## src/rtl/vec_alu_seq.sv

```systemverilog
// Sequential vector ALU: processes LANES elements per clock over a length-clamped vector.
// Optional macro VEC_ALU_SAT_EN makes add/mul saturate and sub clamp at zero.
module vec_alu_seq #(
    parameter int unsigned BITS  = 8,
    parameter int unsigned N     = 64,
    parameter int unsigned LANES = 4
) (
    input  logic                       clk,
    input  logic                       rst,
    input  logic [N-1:0][BITS-1:0]     a,
    input  logic [N-1:0][BITS-1:0]     b,
    input  logic [BITS-1:0]            len,
    input  logic [2:0]                 op,
    input  logic                       start,
    output logic [N-1:0][BITS-1:0]     res,
    output logic                       busy,
    output logic                       done
);

    localparam int unsigned CW = $clog2(N + LANES + 1);
    localparam int unsigned LW = (BITS > CW) ? BITS : CW;
    localparam int unsigned IW = (N > 1) ? $clog2(N) : 1;

    typedef enum logic [1:0] {
        IDLE,
        RUN,
        DONE
    } state_t;

    state_t                   state_q, state_d;
    logic [2:0]               op_q, op_d;
    logic [CW-1:0]            len_q, len_d;
    logic [CW-1:0]            idx_q, idx_d;
    logic [N-1:0][BITS-1:0]   res_q, res_d;

    logic [LW-1:0]            len_ext;
    logic [CW-1:0]            len_eff;
    logic [CW-1:0]            pos;

    function automatic logic [BITS-1:0] alu_f(input logic [2:0]      f_op,
                                               input logic [BITS-1:0] x,
                                               input logic [BITS-1:0] y);
        logic [BITS-1:0] r;
`ifdef VEC_ALU_SAT_EN
        logic [BITS:0]     sum;
        logic [2*BITS-1:0] prod;
        sum  = {1'b0, x} + {1'b0, y};
        prod = {{BITS{1'b0}}, x} * {{BITS{1'b0}}, y};
`endif
        r = '0;
        case (f_op)
`ifdef VEC_ALU_SAT_EN
            3'b000:  r = sum[BITS] ? '1 : sum[BITS-1:0];
            3'b001:  r = (x < y) ? '0 : x - y;
            3'b010:  r = (|prod[2*BITS-1:BITS]) ? '1 : prod[BITS-1:0];
`else
            3'b000:  r = x + y;
            3'b001:  r = x - y;
            3'b010:  r = x * y;
`endif
            3'b011:  r = x & y;
            3'b100:  r = x | y;
            3'b101:  r = x ^ y;
            3'b110:  r = (x < y) ? x : y;
            3'b111:  r = (x < y) ? y : x;
            default: r = '0;
        endcase
        return r;
    endfunction

    assign len_ext = LW'(len);
    assign len_eff = (len_ext > LW'(N)) ? CW'(N) : CW'(len_ext);

    always_comb begin
        state_d = state_q;
        op_d    = op_q;
        len_d   = len_q;
        idx_d   = idx_q;
        res_d   = res_q;
        pos     = '0;

        if (state_q == RUN) begin
            // Lanes past len_eff are skipped so the tail of res stays cleared.
            for (int unsigned k = 0; k < LANES; k++) begin
                pos = idx_q + CW'(k);
                if (pos < len_q) begin
                    res_d[pos[IW-1:0]] = alu_f(op_q, a[pos[IW-1:0]], b[pos[IW-1:0]]);
                end
            end
            idx_d = idx_q + CW'(LANES);
            if (idx_d >= len_q) begin
                state_d = DONE;
            end
        end

        if ((state_q != RUN) && start) begin
            op_d    = op;
            len_d   = len_eff;
            idx_d   = '0;
            res_d   = '0;
            state_d = (len_eff == '0) ? DONE : RUN;
        end
    end

    always_ff @(posedge clk or posedge rst) begin
        if (rst) begin
            state_q <= IDLE;
            op_q    <= '0;
            len_q   <= '0;
            idx_q   <= '0;
            res_q   <= '0;
        end else begin
            state_q <= state_d;
            op_q    <= op_d;
            len_q   <= len_d;
            idx_q   <= idx_d;
            res_q   <= res_d;
        end
    end

    assign res  = res_q;
    assign busy = (state_q == RUN);
    assign done = (state_q == DONE);

endmodule

```

## config.mk

```make
export PLATFORM = asap7
export DESIGN_NAME = vec_alu_seq
export DESIGN_NICKNAME = d
export VERILOG_FILES = /design/src/rtl/vec_alu_seq.sv
export SDC_FILE = /design/constraint.sdc
export NUM_CORES = 2
export LEC_CHECK = 0
export BUFFER_PORTS_ARGS = -buffer_cell BUFx2_ASAP7_75t_R
export CAP_MARGIN = 20
export CORE_AREA = 1 1 52 52.2
export CORNER = WC
export DETAILED_ROUTE_END_ITERATION = 7
export DIE_AREA = 0 0 53 53.2
export PLACE_DENSITY_LB_ADDON = 0.05
export SYNTH_ARGS = -nofsm -noshare
export SYNTH_HDL_FRONTEND = slang
export SYNTH_SLANG_ARGS = --single-unit
```

## constraint.sdc

```tcl
# times in ps, capacitances in fF
create_clock -name clk -period 3270 [get_ports clk]
set_input_delay 654 -clock clk [delete_from_list [all_inputs] [get_ports clk]]
set_output_delay 654 -clock clk [all_outputs]
set_load 5 [all_outputs]
```

==> metrics.txt <==
status=finished clean; final instance area=742 um^2; Yosys reg bits=529; vias in the first global route=49640; Synth Flop Type=DFFASRHQNx1; share of cells above drive strength 1=41.4%; clock group share of total power=9.6%; die width=53 um; Area growth syn-to-layout=21.7%; Worst slew margin=11.7%; combinational share of power=82.8%; CP Data Arrival Time=2092 ps; H-tree Lvls=1; pwr/cell area=2040 nW/um^2; Seq pwr share=7.6%; asr flop ratio synth=100%; required time worst endpoint=3374 ps; dpl hpwl=30100 um; P_int=0.000732 W; Clk Latency, worst-skew pair=129 ps; Max Root-Sink Buffers=3; DIE HEIGHT=53.2 um; Synth Cell Area=610 um^2; worst vdd ir=1.82 mV; Cell Area, Placed=724 um^2; Synth top area share=32.9%; Hold Vio Cnt, Final=0; top-level I/O count=1552; # setup viols final=0; P_leak=8060 nW; clock skew=16.2 ps; Final Critical Period=1989 ps; top area cells in the synthesized netlist=DFFASRHQNx1, OAI22x1, AO32x1, INVx1, BUFx2; fmax=503 MHz; Sw Ratio=51.0%; # rows=189; Placeable Area=2600 um^2; Final WS setup=1281 ps; Vias=58356; GP Congestion=0.631; gr usage total=15.0%; Nets=7446; Starting Density=23.5%; Routed Antenna Nets=0; Max-Cap Viols=0; Finished Core Util=28.5%; dpl ws=1183 ps; CTS root buffer=BUFx16f; synthesized instance count=4697; DRT Pass-1 Iters=4; I/O Buffers=1551; RSZ-0062 raised after global routing=no; initial DRC count=1445; WHS=83.4 ps; Fin Setup TNS=0 ps; via/cell ratio=8.43; element type at the critical path end=register; largest net degree at the start of global routing=120; Net Sw Power=0.000771 W; Reg clk slew, reported paths=22 ps; Synth area leader=DFFASRHQNx1; HP Class=reg2reg; syn avg cell area=0.130 um^2; post-cts sizing count=0; drt wl/cell=5.34 um; TritonCTS clock tree=built; # hold bufs at CTS=0; synth unique cells=57; Worst-Margin Slew=283 ps; Syn. warnings=1; Sink Count=529; Max Slew Vio Count=0; antenna cells=0; crit path launch type=register; Post-CTS Setup Inserts=0; GRT Residual Overflow=0; fin crit share=60.8%; post-synthesis sequential area ratio=32.9%; area of the die=2820 um^2; Routed WL=37000 um; CP Class=reg2reg; Post-route DRC=0; worst-path fanout max=22; global-route wire length before repair=46700 um; TritonCTS Buffers=31
## registers in the layout, summed over array words and instances, names as in the netlist
| signal | cells |
|---|---|
| idx_q | 5 |
| len_q | 7 |
| op_q | 3 |
| res | 512 |
| state_q | 2 |
## routing by layer
metal  GRT usage, %  wire, um  up-vias
M1                -         -    18940
M2             29.3     12400    33956
M3             29.9     17300     4355
M4             7.92      4460     1081
M5             6.68      2780       16
M6                0         1        8
M7                0        17        -
## area by class of cell
type	count	area [um^2]
timing repair buffer	1666	123
clock buffer	47	16.1
tap	569	16.6
sequential	529	201
multi-input combinational	2796	326
inverter	779	34.9
tie	529	23.1
clock inverter	10	1.36
fill	12951	1860
## final timing paths
check                              start        to  slack, ps  cells past startpoint
worst max-delay path            idx_q[5]  res[135]       1281                     27
worst min-delay path             res[60]   res[60]         83                      1
worst max register to register  idx_q[5]  res[135]       1281                     27
worst min register to register   res[60]   res[60]         83                      1
max in group asynchronous            rst  res[444]       2148                      5
min in group asynchronous            rst  res[449]        572                      2
## stage by stage
stage                     cells  total power, W
after floorplan            5225         0.00117
after global placement     6868         0.00137
after detailed placement   6868         0.00137
after global routing       6925         0.00157
final                      6925         0.00151
after CTS                  6925         0.00152
## synthesized netlist by cell type (39+ instances only)
| cell | number |
|---|---|
| BUFx3 | 96 |
| OA21x2 | 90 |
| FAx1 | 76 |
| AOI21x1 | 48 |
| OR4x1 | 70 |
| XNOR2x2 | 114 |
| OR2x2 | 119 |
| OAI22x1 | 307 |
| AND3x1 | 155 |
| DFFASRHQNx1 | 529 |
| AND2x2 | 215 |
| NAND2x1 | 244 |
| AO221x1 | 47 |
| OAI21x1 | 44 |
| NOR2x1 | 94 |
| INVx1 | 756 |
| BUFx2 | 442 |
| MAJx2 | 39 |
| AOI211x1 | 42 |
| OA211x2 | 179 |
| AND4x1 | 67 |
| AO22x1 | 50 |
| AO32x1 | 341 |
| AO21x1 | 176 |
| OR3x1 | 89 |
## power by group through the flow
stage                     logic, W  registers (W)  clock network, W
after floorplan            0.00106       0.000115                 0
after global placement     0.00125       0.000116                 0
after detailed placement   0.00125       0.000116                 0
after CTS                  0.00125       0.000114          0.000148
after global routing       0.00130       0.000115          0.000152
final                      0.00125       0.000114          0.000145
## kinds of logic after synthesis
logic type	share of synthesized area, %
other	0.00717
AND/OR/NAND/NOR	16.6
buffers and inverters	13.6
XOR/XNOR	4.01
AO/OA/AOI/OAI	29.5
adder cells (fa/ha/maj)	3.38
flip-flops	32.9
## cell usage in the layout, fill, tap and decap left out, types with 89 or more instances in the layout
master,count
BUFx2,1624
INVx1,754
DFFASRHQNx1,529
TIEHIx1,529
AO32x1,341
OAI22x1,307
NAND2x1,244
AND2x2,215
OA211x2,179
AO21x1,172
AND3x1,155
OR2x2,119
XNOR2x2,114
NOR2x1,94
OA21x2,90
OR3x1,89
## critical path, stage by stage, from the launching register on
cell and delay, ps:
DFFASRHQNx1 119, BUFx3 65, BUFx2 96, NOR2x2 94
AND3x1 127, BUFx2 115, AO22x1 69, AOI211x1 46
NAND2x1 85, AND2x2 54, AND3x1 49, FAx1 106
XOR2x2 73, FAx1 101, FAx1 74, FAx1 51
FAx1 47, XNOR2x2 64, XNOR2x2 44, XNOR2x2 54
XNOR2x2 45, XNOR2x2 55, XNOR2x1 34, XNOR2x1 32
AO221x1 46, AOI221x1 26, BUFx2 103, OAI22x1 45
(Power assumes the default switching activity.)
